Note: the PDK is modified. The flow below ran on IHP SG13G2 with a modified .lib file, in which the cells' delays, pin capacitances and power were randomly rescaled. The results are therefore not those of the original IHP SG13G2. The other PDK files (.lef, .gds, wire RC) are unchanged.

$ cat config.mk
export PLATFORM = ihp-sg13g2
export DESIGN_NAME = bitmap_slot_allocator
export DESIGN_NICKNAME = d
export VERILOG_FILES = /design/src/rtl/bitmap_slot_allocator.sv
export SDC_FILE = /design/constraint.sdc
export NUM_CORES = 1
export LEC_CHECK = 0
export BUFFER_PORTS_ARGS = -buffer_cell sg13g2_buf_4
export CAP_MARGIN = 30
export CORE_AREA = 25 25 88 91
export DETAILED_ROUTE_END_ITERATION = 8
export DIE_AREA = 0 0 113 116
export LIB_FILES = /design/modified/sg13g2_stdcell_typ_1p20V_25C.lib
export SLEW_MARGIN = 20
export SYNTH_ARGS = -nofsm -noshare
export SYNTH_HDL_FRONTEND = slang
export SYNTH_SLANG_ARGS = --single-unit
export TNS_END_PERCENT = 50
$ cat constraint.sdc
create_clock -name clock -period 1.8 [get_ports clock]
set_input_delay 0.18 -clock clock [delete_from_list [all_inputs] [get_ports clock]]
set_output_delay 0.18 -clock clock [all_outputs]
set_load 0.005 [all_outputs]
$ cat src/rtl/bitmap_slot_allocator.sv
// bitmap_slot_allocator
// Hands out the lowest-numbered free slot of a WORD_WIDTH-entry pool and takes
// slots back, tracking occupancy in a busy bitmap (1 = allocated).
// Optional feature macro: BITMAP_SLOT_ALLOCATOR_COUNT_EN adds a registered
// occupancy count output.
module bitmap_slot_allocator #(
   parameter int WORD_WIDTH  = 8,
   parameter int INDEX_WIDTH = 3
) (
   input  logic                   clock,
   input  logic                   reset_n,
   output logic                   alloc_valid,
   input  logic                   alloc_ready,
   output logic [INDEX_WIDTH-1:0] alloc_index,
   output logic [WORD_WIDTH-1:0]  alloc_onehot,
   input  logic                   release_valid,
   output logic                   release_ready,
   input  logic [INDEX_WIDTH-1:0] release_index,
   input  logic                   flush,
   output logic [WORD_WIDTH-1:0]  busy_map,
   output logic                   full,
   output logic                   empty,
`ifdef BITMAP_SLOT_ALLOCATOR_COUNT_EN
   output logic [INDEX_WIDTH:0]   occupancy,
`endif
   output logic                   release_error
);

   localparam logic [WORD_WIDTH-1:0]  ONE_W   = {{(WORD_WIDTH-1){1'b0}}, 1'b1};
   localparam logic [INDEX_WIDTH:0]   ONE_CNT = {{INDEX_WIDTH{1'b0}}, 1'b1};

   // Binary position of the single set bit; zero when no bit is set.
   function automatic logic [INDEX_WIDTH-1:0] onehot_to_index(input logic [WORD_WIDTH-1:0] oh);
      logic [INDEX_WIDTH-1:0] idx;
      idx = {INDEX_WIDTH{1'b0}};
      for (int i = 0; i < WORD_WIDTH; i++) begin
         if (oh[i]) begin
            idx = idx | INDEX_WIDTH'(i);
         end else begin
            idx = idx;
         end
      end
      return idx;
   endfunction

   // Decodes a binary index to one-hot; indices beyond the pool decode to zero.
   function automatic logic [WORD_WIDTH-1:0] index_to_onehot(input logic [INDEX_WIDTH-1:0] idx);
      logic [WORD_WIDTH-1:0] oh;
      oh = {WORD_WIDTH{1'b0}};
      for (int i = 0; i < WORD_WIDTH; i++) begin
         oh[i] = (idx == INDEX_WIDTH'(i));
      end
      return oh;
   endfunction

   logic [WORD_WIDTH-1:0]  busy_q, busy_d;
   logic                   error_q, error_d;
   logic [WORD_WIDTH-1:0]  offer_onehot_s;
   logic [WORD_WIDTH-1:0]  release_onehot_s;
   logic                   full_s;
   logic                   alloc_fire_s;
   logic                   release_legal_s;
`ifdef BITMAP_SLOT_ALLOCATOR_COUNT_EN
   logic [INDEX_WIDTH:0]   count_q, count_d;
`endif

   // Offer and status are derived from the busy register only (no input-to-output paths).
   always_comb begin
      offer_onehot_s = ~busy_q & (busy_q + ONE_W);
      full_s         = &busy_q;
   end

   // Transfer qualification: alloc needs a live offer, release needs a busy slot in range.
   always_comb begin
      release_onehot_s = index_to_onehot(release_index);
      alloc_fire_s     = alloc_ready & ~full_s;
      release_legal_s  = release_valid & (|(release_onehot_s & busy_q));
   end

   // Next-state: alloc and release both act on the pre-edge bitmap, flush overrides both.
   always_comb begin
      busy_d  = busy_q;
      error_d = error_q | (release_valid & ~release_legal_s);
      if (flush) begin
         busy_d = {WORD_WIDTH{1'b0}};
      end else begin
         if (alloc_fire_s) begin
            busy_d = busy_d | offer_onehot_s;
         end else begin
            busy_d = busy_d;
         end
         if (release_legal_s) begin
            busy_d = busy_d & ~release_onehot_s;
         end else begin
            busy_d = busy_d;
         end
      end
   end

`ifdef BITMAP_SLOT_ALLOCATOR_COUNT_EN
   // Occupancy tracks the bitmap population: +1 per alloc, -1 per legal release.
   always_comb begin
      count_d = count_q;
      if (flush) begin
         count_d = {(INDEX_WIDTH+1){1'b0}};
      end else begin
         case ({alloc_fire_s, release_legal_s})
            2'b10:   count_d = count_q + ONE_CNT;
            2'b01:   count_d = count_q - ONE_CNT;
            default: count_d = count_q;
         endcase
      end
   end

   // Occupancy register.
   always_ff @(posedge clock or negedge reset_n) begin
      if (!reset_n) begin
         count_q <= {(INDEX_WIDTH+1){1'b0}};
      end else begin
         count_q <= count_d;
      end
   end

   assign occupancy = count_q;
`endif

   // Busy bitmap and sticky release-error flag.
   always_ff @(posedge clock or negedge reset_n) begin
      if (!reset_n) begin
         busy_q  <= {WORD_WIDTH{1'b0}};
         error_q <= 1'b0;
      end else begin
         busy_q  <= busy_d;
         error_q <= error_d;
      end
   end

   assign alloc_onehot  = offer_onehot_s;
   assign alloc_index   = onehot_to_index(offer_onehot_s);
   assign alloc_valid   = ~full_s;
   assign release_ready = 1'b1;
   assign busy_map      = busy_q;
   assign full          = full_s;
   assign empty         = ~|busy_q;
   assign release_error = error_q;

endmodule

$ cat ihp-sg13g2_excerpts/config.mk
# Excerpt of ihp-sg13g2/config.mk
# A value set with ?= is a default, which the design's own settings replace.
export DONT_USE_CELLS += \
sg13g2_lgcp_1 \
sg13g2_sighold \
sg13g2_slgcp_1 \
sg13g2_dfrbp_2
export MIN_ROUTING_LAYER    ?= Metal2
export MAX_ROUTING_LAYER    ?= Metal5
$ cat ihp-sg13g2_excerpts/tech.lef
# Excerpt of ihp-sg13g2/lef/sg13g2_tech.lef
LAYER Metal1
  TYPE ROUTING ;
  DIRECTION HORIZONTAL ;
  PITCH 0.42 ;
  WIDTH 0.16 ;
END Metal1
LAYER Metal2
  TYPE ROUTING ;
  DIRECTION VERTICAL ;
  PITCH 0.48 ;
  WIDTH 0.20 ;
END Metal2
LAYER Metal3
  TYPE ROUTING ;
  DIRECTION HORIZONTAL ;
  PITCH 0.42 ;
  WIDTH 0.20 ;
END Metal3
LAYER Metal4
  TYPE ROUTING ;
  DIRECTION VERTICAL ;
  PITCH 0.48 ;
  WIDTH 0.20 ;
END Metal4
LAYER Metal5
  TYPE ROUTING ;
  DIRECTION HORIZONTAL ;
  PITCH 0.42 ;
  WIDTH 0.20 ;
END Metal5
# Excerpt of ihp-sg13g2/lef/sg13g2_stdcell.lef
SITE CoreSite
  CLASS CORE ;
  SIZE 0.48 BY 3.78 ;
END CoreSite
$ cat ihp-sg13g2_excerpts/setRC.tcl
# Excerpt of ihp-sg13g2/setRC.tcl
# kohm/um and pF/um, for estimates until the routed wires are extracted.
set_layer_rc -layer Metal2 -resistance 2.53519E-03 -capacitance 1.69121E-04
set_layer_rc -layer Metal3 -resistance 1.54329E-03 -capacitance 1.82832E-04
set_layer_rc -layer Metal4 -resistance 6.31424E-04 -capacitance 1.66454E-04
set_layer_rc -layer Metal5 -resistance 6.84051E-04 -capacitance 8.57431E-05
set_wire_rc -signal -resistance 2.07259E-03 -capacitance 1.73072E-04
set_wire_rc -clock -resistance 2.48603E-03 -capacitance 1.44812E-04
$ cat ihp-sg13g2_excerpts/modified/cells.lib
/* Modified .lib (not the original IHP SG13G2 values) */
/* An excerpt, not the whole library; the values are the modified ones that the flow read. Cells:
   for some kinds of gate, the type with the most instances after synthesis of the first run. It
   also covers part of the worst setup path after layout of the first run. Delay tables are given
   for some arcs of that path, cut to the rows and columns near its slews and loads. The other
   tables are samples, cut to their first index points. Everything else is left out. */
/* /design/modified/sg13g2_stdcell_typ_1p20V_25C.lib (modified) */
library (sg13g2_stdcell_typ_1p20V_25C) {
  delay_model : table_lookup;
  capacitive_load_unit (1,pf);
  leakage_power_unit : "1pW";
  time_unit : "1ns";
  voltage_unit : "1V";
  input_threshold_pct_fall : 50;
  input_threshold_pct_rise : 50;
  nom_voltage : 1.2;
  output_threshold_pct_fall : 50;
  output_threshold_pct_rise : 50;
  slew_lower_threshold_pct_fall : 20;
  slew_lower_threshold_pct_rise : 20;
  slew_upper_threshold_pct_fall : 80;
  slew_upper_threshold_pct_rise : 80;
  power_lut_template (POWER_7x7ds1) {
    variable_1 : input_transition_time;
    variable_2 : total_output_net_capacitance;
  }
  lu_table_template (TIMING_DELAY_7x7ds1) {
    variable_1 : input_net_transition;
    variable_2 : total_output_net_capacitance;
  }
  power_lut_template (passive_POWER_7x1ds1) {
    variable_1 : input_transition_time;
  }
  cell (sg13g2_a221oi_1) {
    area : 14.5152;
    cell_leakage_power : 161.013;
    pin (Y) {
      direction : "output";
      function : "!((A1*A2)+(B1*B2)+C1)";
      timing () {
        related_pin : "A1";
        timing_sense : negative_unate;
        timing_type : combinational;
        cell_rise (TIMING_DELAY_7x7ds1) {
          index_1 ("0.0186, 0.0966");
          index_2 ("0.001, 0.0234, 0.039");
          values ( \
            "0.151642, 0.436437, 0.631788", \
            "0.191895, 0.479676, 0.675512" \
          );
        }
      }
    }
    pin (A1) {
      direction : "input";
      capacitance : 0.00305555;
      rise_capacitance : 0.00302949;
      fall_capacitance : 0.00308161;
    }
    pin (A2) {
      direction : "input";
      capacitance : 0.00309254;
      rise_capacitance : 0.00314228;
      fall_capacitance : 0.00304282;
    }
    pin (B1) {
      direction : "input";
      capacitance : 0.00301227;
      rise_capacitance : 0.0030037;
      fall_capacitance : 0.00302084;
    }
    pin (B2) {
      direction : "input";
      capacitance : 0.00311121;
      rise_capacitance : 0.00317781;
      fall_capacitance : 0.00304462;
    }
    pin (C1) {
      direction : "input";
      capacitance : 0.00294158;
      rise_capacitance : 0.00302137;
      fall_capacitance : 0.00286178;
    }
  }
  cell (sg13g2_and2_1) {
    area : 9.072;
    cell_leakage_power : 200.911;
    pin (X) {
      direction : "output";
      function : "(A*B)";
      internal_power () {
        related_pin : "B";
        rise_power (POWER_7x7ds1) {
          index_1 ("0.0186, 0.0966");
          index_2 ("0.001, 0.0234, 0.039");
          values ( \
            "0.0102507, 0.0107787, 0.0107817", \
            "0.0099273, 0.0103999, 0.0105263" \
          );
        }
      }
    }
    pin (A) {
      direction : "input";
      capacitance : 0.00266969;
      rise_capacitance : 0.00267159;
      fall_capacitance : 0.00266778;
    }
    pin (B) {
      direction : "input";
      capacitance : 0.00266293;
      rise_capacitance : 0.00271897;
      fall_capacitance : 0.00260688;
    }
  }
  cell (sg13g2_and4_2) {
    area : 16.3296;
    pin (X) {
      direction : "output";
      function : "(A*B*C*D)";
      timing () {
        related_pin : "D";
        timing_sense : positive_unate;
        timing_type : combinational;
        cell_rise (TIMING_DELAY_7x7ds1) {
          index_1 ("0.0186, 0.0966");
          index_2 ("0.001, 0.0468, 0.078");
          values ( \
            "0.267104, 0.424436, 0.499963", \
            "0.312594, 0.470519, 0.546545" \
          );
        }
      }
    }
    pin (A) {
      direction : "input";
      capacitance : 0.00249235;
      rise_capacitance : 0.0024832;
      fall_capacitance : 0.00250152;
    }
    pin (B) {
      direction : "input";
      capacitance : 0.00261721;
      rise_capacitance : 0.00265831;
      fall_capacitance : 0.00257612;
    }
    pin (C) {
      direction : "input";
      capacitance : 0.00261491;
      rise_capacitance : 0.00266573;
      fall_capacitance : 0.00256409;
    }
    pin (D) {
      direction : "input";
      capacitance : 0.00262196;
      rise_capacitance : 0.00268266;
      fall_capacitance : 0.00256125;
    }
  }
  cell (sg13g2_buf_8) {
    area : 23.5872;
    cell_leakage_power : 630.348;
    pin (X) {
      direction : "output";
      function : "A";
      timing () {
        related_pin : "A";
        timing_sense : positive_unate;
        timing_type : combinational;
        cell_rise (TIMING_DELAY_7x7ds1) {
          index_1 ("0.0186, 0.0966, 0.174, 0.3294");
          index_2 ("0.001, 0.1872, 0.312");
          values ( \
            "0.101684, 0.234254, 0.314092", \
            "0.170495, 0.305205, 0.384772", \
            "0.215262, 0.353546, 0.432942", \
            "0.279996, 0.426402, 0.505156" \
          );
        }
      }
    }
    pin (A) {
      direction : "input";
      capacitance : 0.00950802;
      rise_capacitance : 0.00966682;
      fall_capacitance : 0.00934922;
    }
  }
  cell (sg13g2_dfrbpq_1) {
    area : 48.9888;
    cell_leakage_power : 566.673;
    pin (Q) {
      direction : "output";
      function : "IQ";
    }
    pin (CLK) {
      direction : "input";
      capacitance : 0.00393295;
      rise_capacitance : 0.00421648;
      fall_capacitance : 0.00360216;
      internal_power () {
        rise_power (passive_POWER_7x1ds1) {
          index_1 ("0.0186, 0.0966, 0.174");
          values ( \
            "0.0143608, 0.0138587, 0.013893" \
          );
        }
      }
    }
    pin (D) {
      direction : "input";
      capacitance : 0.00201586;
      rise_capacitance : 0.00200153;
      fall_capacitance : 0.0020302;
    }
    pin (RESET_B) {
      direction : "input";
      capacitance : 0.00722306;
      rise_capacitance : 0.00723716;
      fall_capacitance : 0.0072113;
    }
    ff (IQ,IQN) {
      clear : "RESET_B'";
      clocked_on : "CLK";
      next_state : "D";
    }
  }
  cell (sg13g2_dfrbpq_2) {
    area : 50.8032;
    pin (Q) {
      direction : "output";
      function : "IQ";
      timing () {
        related_pin : "CLK";
        timing_sense : non_unate;
        timing_type : rising_edge;
        cell_rise (TIMING_DELAY_7x7ds1) {
          index_1 ("0.0966, 0.174");
          index_2 ("0.001, 0.0468, 0.078");
          values ( \
            "0.256285, 0.345981, 0.400389", \
            "0.288394, 0.37807, 0.432426" \
          );
        }
      }
    }
    pin (CLK) {
      direction : "input";
      capacitance : 0.00394627;
      rise_capacitance : 0.00423028;
      fall_capacitance : 0.00361491;
    }
    pin (D) {
      direction : "input";
      capacitance : 0.00202106;
      rise_capacitance : 0.00200693;
      fall_capacitance : 0.0020352;
    }
    pin (RESET_B) {
      direction : "input";
      capacitance : 0.00728562;
      rise_capacitance : 0.00730033;
      fall_capacitance : 0.00727337;
    }
    ff (IQ,IQN) {
      clear : "RESET_B'";
      clocked_on : "CLK";
      next_state : "D";
    }
  }
  cell (sg13g2_inv_1) {
    area : 5.4432;
    cell_leakage_power : 61.1131;
    pin (Y) {
      direction : "output";
      function : "!(A)";
      internal_power () {
        related_pin : "A";
        rise_power (POWER_7x7ds1) {
          index_1 ("0.0186, 0.0966");
          index_2 ("0.001, 0.0234, 0.039");
          values ( \
            "0.00115396, 0.00148392, 0.00147939", \
            "0.00115362, 0.00130025, 0.00135851" \
          );
        }
      }
    }
    pin (A) {
      direction : "input";
      capacitance : 0.00283878;
      rise_capacitance : 0.00289001;
      fall_capacitance : 0.00278755;
    }
  }
  cell (sg13g2_inv_2) {
    area : 7.2576;
    pin (Y) {
      direction : "output";
      function : "!(A)";
      timing () {
        related_pin : "A";
        timing_sense : negative_unate;
        timing_type : combinational;
        cell_rise (TIMING_DELAY_7x7ds1) {
          index_1 ("0.0966, 0.174");
          index_2 ("0.001, 0.0468");
          values ( \
            "0.0612676, 0.230623", \
            "0.0752142, 0.291391" \
          );
        }
      }
    }
    pin (A) {
      direction : "input";
      capacitance : 0.00561813;
      rise_capacitance : 0.00571864;
      fall_capacitance : 0.00551762;
    }
  }
  cell (sg13g2_mux2_1) {
    area : 18.144;
    cell_leakage_power : 283.29;
    pin (X) {
      direction : "output";
      function : "(!S*A0)+(S*A1)";
      timing () {
        related_pin : "A0";
        timing_sense : positive_unate;
        timing_type : combinational;
        cell_rise (TIMING_DELAY_7x7ds1) {
          index_1 ("0.0186, 0.0966, 0.174");
          index_2 ("0.001, 0.0234");
          values ( \
            "0.107312, 0.203237", \
            "0.155551, 0.251927", \
            "0.188377, 0.285966" \
          );
        }
      }
    }
    pin (A0) {
      direction : "input";
      capacitance : 0.00347569;
      rise_capacitance : 0.00352876;
      fall_capacitance : 0.0034226;
    }
    pin (A1) {
      direction : "input";
      capacitance : 0.00360576;
      rise_capacitance : 0.00365862;
      fall_capacitance : 0.0035529;
    }
    pin (S) {
      direction : "input";
      capacitance : 0.00631289;
      rise_capacitance : 0.00637074;
      fall_capacitance : 0.00625504;
    }
  }
  cell (sg13g2_nand2_1) {
    area : 7.2576;
    cell_leakage_power : 151.117;
    pin (Y) {
      direction : "output";
      function : "!(A*B)";
    }
    pin (A) {
      direction : "input";
      capacitance : 0.00337654;
      rise_capacitance : 0.00342534;
      fall_capacitance : 0.00332774;
    }
    pin (B) {
      direction : "input";
      capacitance : 0.0034844;
      rise_capacitance : 0.00362236;
      fall_capacitance : 0.00334643;
    }
  }
  cell (sg13g2_nand3_1) {
    area : 9.072;
    pin (Y) {
      direction : "output";
      function : "!(A*B*C)";
      timing () {
        related_pin : "A";
        timing_sense : negative_unate;
        timing_type : combinational;
        cell_fall (TIMING_DELAY_7x7ds1) {
          index_1 ("0.0186, 0.0966");
          index_2 ("0.001, 0.0234");
          values ( \
            "0.0513976, 0.210884", \
            "0.0812221, 0.253985" \
          );
        }
      }
    }
    pin (A) {
      direction : "input";
      capacitance : 0.00336933;
      rise_capacitance : 0.00341142;
      fall_capacitance : 0.00332725;
    }
    pin (B) {
      direction : "input";
      capacitance : 0.0035211;
      rise_capacitance : 0.00364444;
      fall_capacitance : 0.00339776;
    }
    pin (C) {
      direction : "input";
      capacitance : 0.00348563;
      rise_capacitance : 0.00362729;
      fall_capacitance : 0.00334397;
    }
  }
  cell (sg13g2_nor2_1) {
    area : 7.2576;
    cell_leakage_power : 82.0943;
    pin (Y) {
      direction : "output";
      function : "!(A+B)";
      timing () {
        related_pin : "A";
        timing_sense : negative_unate;
        timing_type : combinational;
        cell_rise (TIMING_DELAY_7x7ds1) {
          index_1 ("0.0186, 0.0966");
          index_2 ("0.001, 0.0234");
          values ( \
            "0.0633413, 0.261105", \
            "0.099072, 0.3081" \
          );
        }
      }
    }
    pin (A) {
      direction : "input";
      capacitance : 0.003588;
      rise_capacitance : 0.00355437;
      fall_capacitance : 0.00362163;
    }
    pin (B) {
      direction : "input";
      capacitance : 0.00344449;
      rise_capacitance : 0.00353147;
      fall_capacitance : 0.0033575;
    }
  }
  cell (sg13g2_o21ai_1) {
    area : 9.072;
    cell_leakage_power : 141.837;
    pin (Y) {
      direction : "output";
      function : "!((A1+A2)*B1)";
      timing () {
        related_pin : "A1";
        timing_sense : negative_unate;
        timing_type : combinational;
        cell_rise (TIMING_DELAY_7x7ds1) {
          index_1 ("0.0186, 0.0966");
          index_2 ("0.001, 0.0234, 0.039");
          values ( \
            "0.101599, 0.339913, 0.503096", \
            "0.144929, 0.389169, 0.552781" \
          );
        }
      }
    }
    pin (A1) {
      direction : "input";
      capacitance : 0.0047876;
      rise_capacitance : 0.00491914;
      fall_capacitance : 0.00465607;
    }
    pin (A2) {
      direction : "input";
      capacitance : 0.00474365;
      rise_capacitance : 0.00500911;
      fall_capacitance : 0.0044782;
    }
    pin (B1) {
      direction : "input";
      capacitance : 0.00455767;
      rise_capacitance : 0.00468546;
      fall_capacitance : 0.00442989;
    }
  }
  cell (sg13g2_tiehi) {
    area : 7.2576;
    cell_leakage_power : 71.4213;
    pin (L_HI) {
      direction : "output";
      function : "1";
    }
  }
}
Results with the modified .lib:
; ---- Yosys cells after proc, flatten, opt, wreduce, memory -nomap -nowiden
; Cells that the tools add are included.
; Widths: inputs -> output; s select.
[totals]
ff_bits = 9
latch_bits = 0
ramBits = 0
mem_bits_ro = 0
input_bits = 8
out_inout_bits = 24
n_memories = 0
[op_classes]
add_sub_neg = 1
multipliers = 0
div = 0
order_cmp = 0
eq_ne = 7
shifts = 0
mux = 11
bitwise = 12
reduce_logical = 5
[op_table]
columns = cell, n
row1 = $mux 8, 4
row2 = $and 8x8->8, 3
row3 = $not 8->8, 2
row4 = $reduce_or 8->1, 2
row5 = $eq 3x3->1 const B, 4
row6 = $mux 3, 4
row7 = $add 8x1->8 const B, 1
row8 = $or 8x8->8, 1
row9 = $reduce_and 8->1, 1
row10 = $eq 3x2->1 const B, 2
row11 = $mux 2, 2
row12 = $and 1x1->1, 3
row13 = $eq 3x1->1 const B, 1
row14 = $logic_not 3->1, 1
row15 = $not 1->1, 2
row16 = $logic_not 1->1, 1
row17 = $mux 1, 1
row18 = $or 1x1->1, 1

; ---- Depth between registers and ports, before layout
; Gate-level depths: netlist of the first run.
[depth]
depth_word = 9
mapped_depth = 5
ltp_nobuf = 3

; ---- Least setup slack after synthesis of the first run
; OpenSTA, ideal clock, no wires.
[synth_timing]
path_type = flip-flop to flip-flop
startpoint = register busy_q[0] (netlist: busy_map[0])
endpoint = register busy_q[7] (netlist: busy_map[7])
arrival_time_ns = 1.249
path_slack_ns = 0.358
path_stages_with_launch = 6
period_less_slack_ns = 1.442
cell_sequence = dfrbpq_1 -> buf_8 -> and4_1 -> buf_8 -> nand4_1 -> a221oi_1
[synth_between]
elab_chain_cells = 8
word_cells_on_any_way = 14
[synth_lines]
columns = element, line
row1 = start: declaration, 56  ; logic [WORD_WIDTH-1:0] busy_q, busy_d;
row2 = start signal: assignment, 130  ; busy_q <= {WORD_WIDTH{1'b0}};
row3 = start signal: assignment, 133  ; busy_q <= busy_d;
row4 = $add 8x1->8 or $reduce_and 8->1 (tied branches), "69, 70"
row5 = $and 8x8->8 or $not 1->1 (tied branches), "69, 76"
row6 = $or 8x8->8 or $and 1x1->1 (tied branches), "88, 76"
row7 = $mux 8, 87  ; if (alloc_fire_s) begin
row8 = $mux 8, 84  ; if (flush) begin
row9 = $and 8x8->8, 93  ; busy_d = busy_d & ~release_onehot_s;
row10 = $mux 8 (*), 92  ; if (release_legal_s) begin
row11 = $mux 8 (*), 84
row12 = named net busy_d[7], 56
; The timed path passes the listed nets; every way through them passes the cells marked *. The select of a mux whose other input is x is not followed.

; ---- Worst setup path after layout of the first run
[layout_timing]
startpoint = register busy_q[1] (netlist: busy_map[1])
endpoint = output full
[layout_between]
elab_chain_cells = 1
[layout_lines]
columns = element, line
row1 = $reduce_and 8->1, 70  ; full_s = &busy_q;
row2 = end: declaration, 21  ; output logic full,
; No other way between the ends.

; ---- Use of the excerpt's cells after synthesis of the first run
[synth_cells_by_type]
columns = cell_type, n, area_um2
row1 = inv_1, 12, 65.3
row2 = dfrbpq_1, 9, 440.9
row3 = and2_1, 9, 81.6
row4 = nor2_1, 8, 58.1
row5 = nand2_1, 6, 43.5
row6 = a221oi_1, 4, 58.1
row7 = o21ai_1, 4, 36.3
row8 = nand3_1, 3, 27.2
row9 = buf_8, 2, 47.2
row10 = mux2_1, 2, 36.3
row11 = tiehi, 1, 7.3
row12 = types not in the excerpt (11), 28, 308.4
row13 = all cells, 88, 1210.2

; ---- Slew, load and delay along the final worst setup path of the first run
; With extracted wires. A load is pins plus wire; the timer also models wire resistance, so a delay can differ from the table's value at that load.
[layout_path_start]
path_type = flip-flop to output port
launch_clock_arrival_ns = 0.3414
[layout_path_arcs]
columns = cell_type, pins, edge_in_out, input_wire_delay_ns, input_transition_ns, fanout, load_cap_pF, cell_delay_ns
row1 = dfrbpq_2, CLK to Q, rise to rise, 0.0000, 0.1229, 2, 0.0081, 0.2810
row2 = and4_2, D to X, rise to rise, 0.0000, 0.0393, 3, 0.0234, 0.3559
row3 = buf_8, A to X, rise to rise, 0.0003, 0.1273, 4, 0.0184, 0.2009
row4 = nand3_1, A to Y, rise to fall, 0.0001, 0.0502, 2, 0.0124, 0.1470
row5 = inv_2, A to Y, fall to rise, 0.0001, 0.1505, 1, 0.0112, 0.1158
row6 = buf_8, A to X, rise to rise, 0.0001, 0.0915, 1, 0.0090, 0.1718
[layout_path_end]
arrival_time_ns = 1.6146
required_time_ns = 1.6200
path_slack_ns = 0.0054

Results with the modified .lib:
==> summary.txt, run 1 <==
Outcome
  – Run status: finished, final reports clean

Synthesis
  – Post-synth top flop: sg13g2_dfrbpq_1
  – Synthesized area divided by synthesized cell count: 13.8 um2
  – Nets in the synthesized netlist: 96
  – Cell area after synthesis: 0.00121 mm2
  – Synthesis Warnings: 1
  – Top area cells in the synthesized netlist: sg13g2_dfrbpq_1 (36%), sg13g2_and2_1 (6.7%), sg13g2_inv_1 (5.4%)
  – Top cell types by occurrence after synthesis: sg13g2_inv_1 (12), sg13g2_and2_1 (9), sg13g2_dfrbpq_1 (9), sg13g2_nor2_1 (8)
  – Post-synthesis sequential area ratio: 36.4%
  – Most common cell in the netlist: sg13g2_inv_1
  – Yosys cell types: 22
  – Cell accounting for the most synthesized area: sg13g2_dfrbpq_1
  – Area share of the largest cell type after synthesis: 36.4%
  – Number of flip-flops and latches in the synthesized netlist: 9
  – Post-Syn Instances: 88

Detailed routing
  – Total length of routed wires: 3380 um
  – DRC violation total after the first TritonRoute iteration: 66
  – Number of nets with antenna violations after routing: 0
  – Post-detailed-route DRC marker count: 0
  – Initial DRT Pass Iterations: 4
  – Routed wire length per instance: 25.8 um
  – Detailed-route via count: 760
  – Per-cell via count in the routed design: 5.80

Global routing
  – Global-route wire length before repair: 5210 um
  – Total routing usage reported by global routing: 3.67%
  – Overflow after GRT: 0
  – Largest net degree at the start of global routing: 9
  – Number of antenna violations at the first check in global routing: 0
  – Via count of the first global-routing pass: 794

Setup path
  – Data required time of the critical path: 1.62 ns
  – Biggest fanout along the worst timing path: 4
  – Critical path data arrival time: 1.61 ns
  – Endpoint of the worst-slack reg-to-reg timing path: busy_map[7]$_DFF_PN0_
  – Largest incremental delay on the critical path: 0.36 ns
  – Startpoint of the worst-slack reg-to-reg timing path: busy_map[1]$_DFF_PN0_
  – Cell occurring most often along the worst timing path: sg13g2_buf_8
  – Worst-path cell chain: and4_2, buf_8, nand3_1, inv_2, buf_8
  – CP Launch Type: flip-flop
  – CP Launch Point: busy_map[1]$_DFF_PN0_
  – Worst setup path class: flip-flop to output port
  – Reg2Reg Depth: 5
  – Reg2reg setup slack: 0.15 ns
  – Termination of the worst setup path: full
  – Endpoint class of the critical path: output port
  – Slowest cell on the critical path: sg13g2_and4_2

Place
  – DP Area: 0.00163 mm2
  – Final weighted congestion of routability-driven global placement: 0.532
  – Hpwl dp: 2720 um
  – Port Buffer Count: 30

Floorplan
  – Die X-Extent: 113 um
  – Die Y: 116 um
  – Number of well-tap cells placed: 0
  – DIE AREA: 0.0131 mm2
  – I/O pin count: 32
  – Starting density of the core: 30.2%
  – Core box area: 0.00401 mm2
  – Number of standard-cell rows in the floorplan: 17

Clocking
  – Master cell of the clock root buffer: sg13g2_buf_2
  – # hold bufs at CTS: 0
  – TritonCTS clock tree: done
  – Number of sinks handled by clock tree synthesis: 9
  – CTS buffer count: 3
  – Clock Tree Buf Depth: 2
  – Number of H-tree levels: 1
  – Clock Latency Late Sink: 0.34 ns
  – Clock slew at the register clock pins of the worst setup and hold paths: 0.12 ns

Pwr
  – Pwr per Cell Area: 308 mW/mm2
  – Leakage power figure: 179 nW
  – Power consumption: 549 uW
  – IR Drop Worst-Case VDD: 0.00276 V

Timing
  – Setup Skew: 0.0000838 ns
  – Post-layout minimum cycle time: 1.79 ns
  – Final Max Slew Viols: 0
  – Number of max-fanout violations in the final report: 0
  – Unrepaired setup endpoints after global routing: true
  – Actual slew at the worst max-slew pin: 0.297 ns
  – Worst max-slew margin expressed relative to the limit: 88.2%
  – Max Freq: 557 MHz
  – Fin crit share: 99.7%
  – Final setup fails: 0
  – Final-report hold violation count: 0

Worst hold path
  – Class of the tightest hold or removal check: input pin to async pin

Cells and area
  – Number of antenna diodes: 0
  – Signed area change from the synthesized netlist to the final layout: 47.1%
  – Fraction of layout cells with a size suffix above 1: 40.5%
  – Layout net count: 140
  – Filler cell count in the final layout: 259
  – Fin util: 44.4%
  – Post-Layout Inst Area: 0.00178 mm2

Run
  – Maxcap violations: 0
-- worst max-delay path, delay by kind of cell (launching register included) --
kind                   cells  cell delay (ns)
and+or+nand+nor            2             0.51
DFF                        1             0.28
buffers and inverters      3             0.49
-- cells in the final DEF (no fill, tap or decap) --
cell	n
sg13g2_buf_4	30
sg13g2_inv_1	9
sg13g2_and2_1	8
sg13g2_nor2_1	8
sg13g2_buf_2	8
sg13g2_buf_1	7
sg13g2_nor4_1	6
sg13g2_dfrbpq_2	6
sg13g2_nand2_1	5
sg13g2_nor3_1	5
sg13g2_o21ai_1	4
sg13g2_a21oi_1	4
sg13g2_a221oi_1	4
sg13g2_nand2b_1	3
sg13g2_nand3_1	3
sg13g2_inv_2	3
sg13g2_dfrbpq_1	3
sg13g2_nand4_1	2
sg13g2_a21o_1	2
sg13g2_mux2_1	2
sg13g2_buf_8	2
sg13g2_and4_2	1
sg13g2_and2_2	1
sg13g2_mux4_1	1
sg13g2_nand2_2	1
sg13g2_nor2b_2	1
sg13g2_nor2b_1	1
sg13g2_tiehi	1
-- final cells by class --
class / instances / area [um2] / area share [%]
Multi-Input combinational cell: 62 / 644 / 36.2
Timing Repair Buffer: 43 / 564 / 31.7
Sequential cell: 9 / 452 / 25.4
Inverter: 12 / 70.8 / 3.98
Clock buffer: 4 / 41.7 / 2.34
Tie cell: 1 / 7.26 / 0.408
-- power breakdown --
group / switching (mW) / internal, mW / total, mW
Clock: 0.0557 / 0.0702 / 0.126
Combinational: 0.0330 / 0.0418 / 0.0749
Sequential: 0.00138 / 0.347 / 0.348
-- cells by family (layout without fill, tap and decap cells) --
family                 count (synthesis)  after routing  synth area share [%]
AOI/OAI and AO/OA                     14             14                  12.9
other                                  1              1                 0.600
DFF                                    9              9                  36.4
muxes                                  3              3                  6.15
buffers and inverters                 16             59                  10.6
and+or+nand+nor                       45             45                  33.3
-- timing repair --
action / in CTS / in global routing
setup buffers: 7 / 0
hold endpoints to repair: 0 / 0
pin swaps: 2 / 2
endpoints found under the setup margin: 8 / 8
resized for setup: 11 / 5
-- per-layer routing --
layer / vias to the layer above / wire length, um / global-route usage (%)
Metal5: - / 0 / 0
Metal4: 0 / 34 / 0
Metal3: 12 / 1580 / 5.66
Metal2: 352 / 1770 / 9.39
Metal1: 396 / - / -
-- through the flow --
| step | TNS, ns | hold slack, ns | instances | setup slack [ns] |
|---|---|---|---|---|
| after floorplan | 0 | 0.253 | 88 | 0.358 |
| after global placement | 0 | 0.379 | 120 | 0.268 |
| after detailed placement | 0 | 0.377 | 120 | 0.194 |
| after CTS | 0 | 0.0770 | 131 | 0.000366 |
| after global routing | -0.339 | 0.0425 | 131 | -0.129 |
| final | 0 | 0.0876 | 131 | 0.00536 |
-- state kept, by name (all words and copies together), names as in the netlist --
name and count:
busy_map 8, release_error 1
-- worst min path at each step --
stage                                 start                       to  slack [ns]  cells after the start
detailed placement  release_error$_DFF_PN0_  release_error$_DFF_PN0_        0.38                      1
global placement    release_error$_DFF_PN0_  release_error$_DFF_PN0_        0.38                      1
CTS                                 reset_n  release_error$_DFF_PN0_        0.08                      1
global route                        reset_n  release_error$_DFF_PN0_        0.04                      1
floorplan                             flush    busy_map[6]$_DFF_PN0_        0.25                      1
finish                              reset_n  release_error$_DFF_PN0_        0.09                      1
Power figures use the tool's default switching activity.
==> inputs of run 2 (changes only) <==
- PLACE_DENSITY: not set -> 0.54
Results with the modified .lib:
==> run 2 against run 1 <==
  * Power is 0.64% lower
  * Critical endpoint unchanged
  * Sequential share of layout area hardly changed
  * First-iteration DRC count is 29% lower
  * Clock-buffer cell count stayed put
  * Final cell count stayed put
  * Die area stayed put
  * Hold slack better by 0.047 ns
  * Combinational power is 3% lower
  * Utilization is 0.18 points lower
  * Non-clock buffer count stayed put
==> summary.txt, run 2 (synthesized netlist as in run 1, its figures left out) <==
Run
  – Maxcap violations: 0 (unchanged)

Setup path
  – Biggest fanout along the worst timing path: 4 (unchanged)
  – Worst setup path class: flip-flop to output port (unchanged)
  – Endpoint class of the critical path: output port (unchanged)
  – Critical path data arrival time: 1.61 ns (about the same)
  – Data required time of the critical path: 1.62 ns (about the same)
  – Reg2reg setup slack: 0.14 ns (was 0.15 ns)
  – CP Launch Point: busy_map[2]$_DFF_PN0_ (was busy_map[1]$_DFF_PN0_)
  – Startpoint of the worst-slack reg-to-reg timing path: busy_map[2]$_DFF_PN0_ (was busy_map[1]$_DFF_PN0_)
  – CP Launch Type: flip-flop (unchanged)
  – Reg2Reg Depth: 5 (unchanged)
  – Endpoint of the worst-slack reg-to-reg timing path: busy_map[7]$_DFF_PN0_ (unchanged)

Cells and area
  – Post-Layout Inst Area: 0.00177 mm2 (was 0.00178 mm2)
  – Fraction of layout cells with a size suffix above 1: 37.4% (was 40.5%)
  – Filler cell count in the final layout: 261 (was 259)
  – Highest-count cells in the layout ignoring fill and taps: sg13g2_buf_4 (30), sg13g2_buf_1 (10), sg13g2_inv_1 (9) (was sg13g2_buf_4 (30), sg13g2_inv_1 (9), sg13g2_and2_1 (8), sg13g2_nor2_1 (8), sg13g2_buf_2 (8))
  – Signed area change from the synthesized netlist to the final layout: 46.5% (was 47.1%)
  – Layout net count: 140 (unchanged)
  – Number of flip-flops in the largest register: 8 (unchanged)
  – Fin util: 44.2% (was 44.4%)
  – Non-Filler Instances: 131 (unchanged)
  – Number of antenna diodes: 0 (unchanged)
  – Most common library cell in the layout ignoring fill and taps: sg13g2_buf_4 (unchanged)

Place
  – Final weighted congestion of routability-driven global placement: 0.548 (was 0.532)
  – DP Area: 0.00163 mm2 (about the same)
  – Port Buffer Count: 30 (unchanged)
  – Cell Count Post-Placement: 121 (was 120)
  – Hpwl dp: 2860 um (was 2720 um)

Detailed routing
  – Routed wire length per instance: 26.6 um (was 25.8 um)
  – Detail Route Metal3 WL: 1680 um (was 1580 um)
  – DRC violation total after the first TritonRoute iteration: 47 (was 66)
  – Wire length on Metal2: 1780 um (was 1770 um)
  – Number of nets with antenna violations after routing: 0 (unchanged)
  – Total length of routed wires: 3480 um (was 3380 um)
  – Per-cell via count in the routed design: 5.82 (was 5.80)
  – Post-detailed-route DRC marker count: 0 (unchanged)
  – Initial DRT Pass Iterations: 4 (unchanged)
  – Routed wl Metal4: 22 um (was 34 um)
  – Detailed-route via count: 763 (was 760)

Floorplan
  – Starting density of the core: 30.2% (unchanged)
  – DIE AREA: 0.0131 mm2 (unchanged)
  – Core box area: 0.00401 mm2 (unchanged)
  – Number of well-tap cells placed: 0 (unchanged)
  – I/O pin count: 32 (unchanged)
  – Die X-Extent: 113 um (unchanged)
  – Die Y: 116 um (unchanged)
  – Number of standard-cell rows in the floorplan: 17 (unchanged)

Worst hold path
  – Hold path endpoint: busy_map[6]$_DFF_PN0_
  – Class of the tightest hold or removal check: input pin to flip-flop (was input pin to async pin)
  – Cell count of the worst hold path: 2
  – Worst hold path startpoint: flush

Global routing
  – Global-route wire length before repair: 5450 um (was 5210 um)
  – Number of antenna violations at the first check in global routing: 0 (unchanged)
  – Largest net degree at the start of global routing: 9 (unchanged)
  – Total routing usage reported by global routing: 3.79% (was 3.67%)
  – Overflow after GRT: 0 (unchanged)
  – Via count of the first global-routing pass: 845 (was 794)

Outcome
  – Run status: finished, final reports clean (unchanged)

Timing
  – Final Max Slew Viols: 0 (unchanged)
  – Final-report hold violation count: 0 (unchanged)
  – Final setup fails: 0 (unchanged)
  – Post-route worst hold slack: 0.135 ns (was 0.0876 ns)
  – Worst max-slew margin expressed relative to the limit: 90.8% (was 88.2%)
  – Actual slew at the worst max-slew pin: 0.231 ns (was 0.297 ns)
  – Post-layout minimum cycle time: 1.79 ns (about the same)
  – Number of max-fanout violations in the final report: 0 (unchanged)
  – Fin crit share: 99.3% (was 99.7%)
  – Max Freq: 560 MHz (was 557 MHz)
  – Unrepaired setup endpoints after global routing: true (unchanged)
  – Setup Skew: 0.00818 ns (was 0.0000838 ns)

Pwr
  – Leakage power figure: 180 nW (was 179 nW)
  – Power consumption: 545 uW (was 549 uW)
  – Sequential share of power: 63.7% (was 63.4%)
  – IR Drop Worst-Case VDD: 0.00415 V (was 0.00276 V)
  – Clock share of power: 22.9% (was 23.0%)
  – Portion of total power attributed to combinational logic: 13.4% (was 13.6%)
  – Switching power of the nets: 88.3 uW (was 90.1 uW)
  – Power Internal: 457 uW (was 459 uW)
  – Net switching share of the total power: 16.2% (was 16.4%)
  – Pwr per Cell Area: 308 mW/mm2 (about the same)

Clocking
  – CTS buffer count: 3 (unchanged)
  – TritonCTS clock tree: done (unchanged)
  – Number of sinks handled by clock tree synthesis: 9 (unchanged)
  – Clock Tree Buf Depth: 2 (unchanged)
  – Number of H-tree levels: 1 (unchanged)
  – Clock Latency Late Sink: 0.33 ns (was 0.34 ns)
  – Clock slew at the register clock pins of the worst setup and hold paths: 0.13 ns (was 0.12 ns)
  – # hold bufs at CTS: 0 (unchanged)
  – Master cell of the clock root buffer: sg13g2_buf_2 (unchanged)
run 2: cell count changes in the layout (fill, tap and decap cells not counted):
cell             change
sg13g2_buf_2         -3
sg13g2_buf_1         +3
sg13g2_dfrbpq_1      +1
sg13g2_dfrbpq_2      -1
run 2: worst max-delay path by stage:
stage               slack (ns)               endpoint  cells past startpoint
finish                    0.01                   full                      5
floorplan                 0.36  busy_map[7]$_DFF_PN0_                      5
global placement          0.26                   full                      5
detailed placement        0.20                   full                      5
global route             -0.09                   full                      5
CTS                     -0.009                   full                      5
run 2: worst max-delay path, cell delays in order (launching register included):
cell and delay (ns):
sg13g2_dfrbpq_2 0.29, sg13g2_and4_2 0.35, sg13g2_buf_8 0.20, sg13g2_nand3_1 0.15, sg13g2_inv_2 0.12, sg13g2_buf_8 0.17
run 2: layer usage:
metal | part of all wire (%) | track usage, % | vias up
Metal1 | - | - | 396
Metal2 | 51 | 9.00 | 359
Metal3 | 48 | 6.38 | 8
Metal4 | 0.63 | 0 | 0
Metal5 | 0 | 0 | -
run 2: timing repair:
item                                    in CTS  in global routing
hold endpoints to repair                     0                  0
pin swaps                                    1                  4
gates resized for setup                      8                  7
endpoints found under the setup margin       8                 10
setup buffers                                7                  0
run 2: through the flow:
step	setup TNS [ns]	setup WS [ns]
final	0	0.0131
after global placement	0	0.256
after floorplan	0	0.358
after global routing	-0.228	-0.0938
after detailed placement	0	0.197
after CTS	-0.00881	-0.00881
run 2: final cells by class:
type / instances / area, um2 / share of cell area, %
Clock buffer: 4 / 41.7 / 2.35
Inverter: 12 / 70.8 / 3.99
Multi-Input combinational cell: 62 / 644 / 36.3
Sequential cell: 9 / 450 / 25.4
Tie cell: 1 / 7.26 / 0.409
Timing Repair Buffer: 43 / 559 / 31.5
run 2: power by group through the flow:
stage	Combinational [mW]	Sequential, mW	Clock [mW]
2_1_floorplan	0.0277	0.359	0
3_3_place_gp	0.0687	0.358	0
3_5_place_dp	0.0679	0.359	0
4_1_cts	0.0737	0.347	0.127
5_1_grt	0.0800	0.348	0.137
6_report	0.0730	0.348	0.125
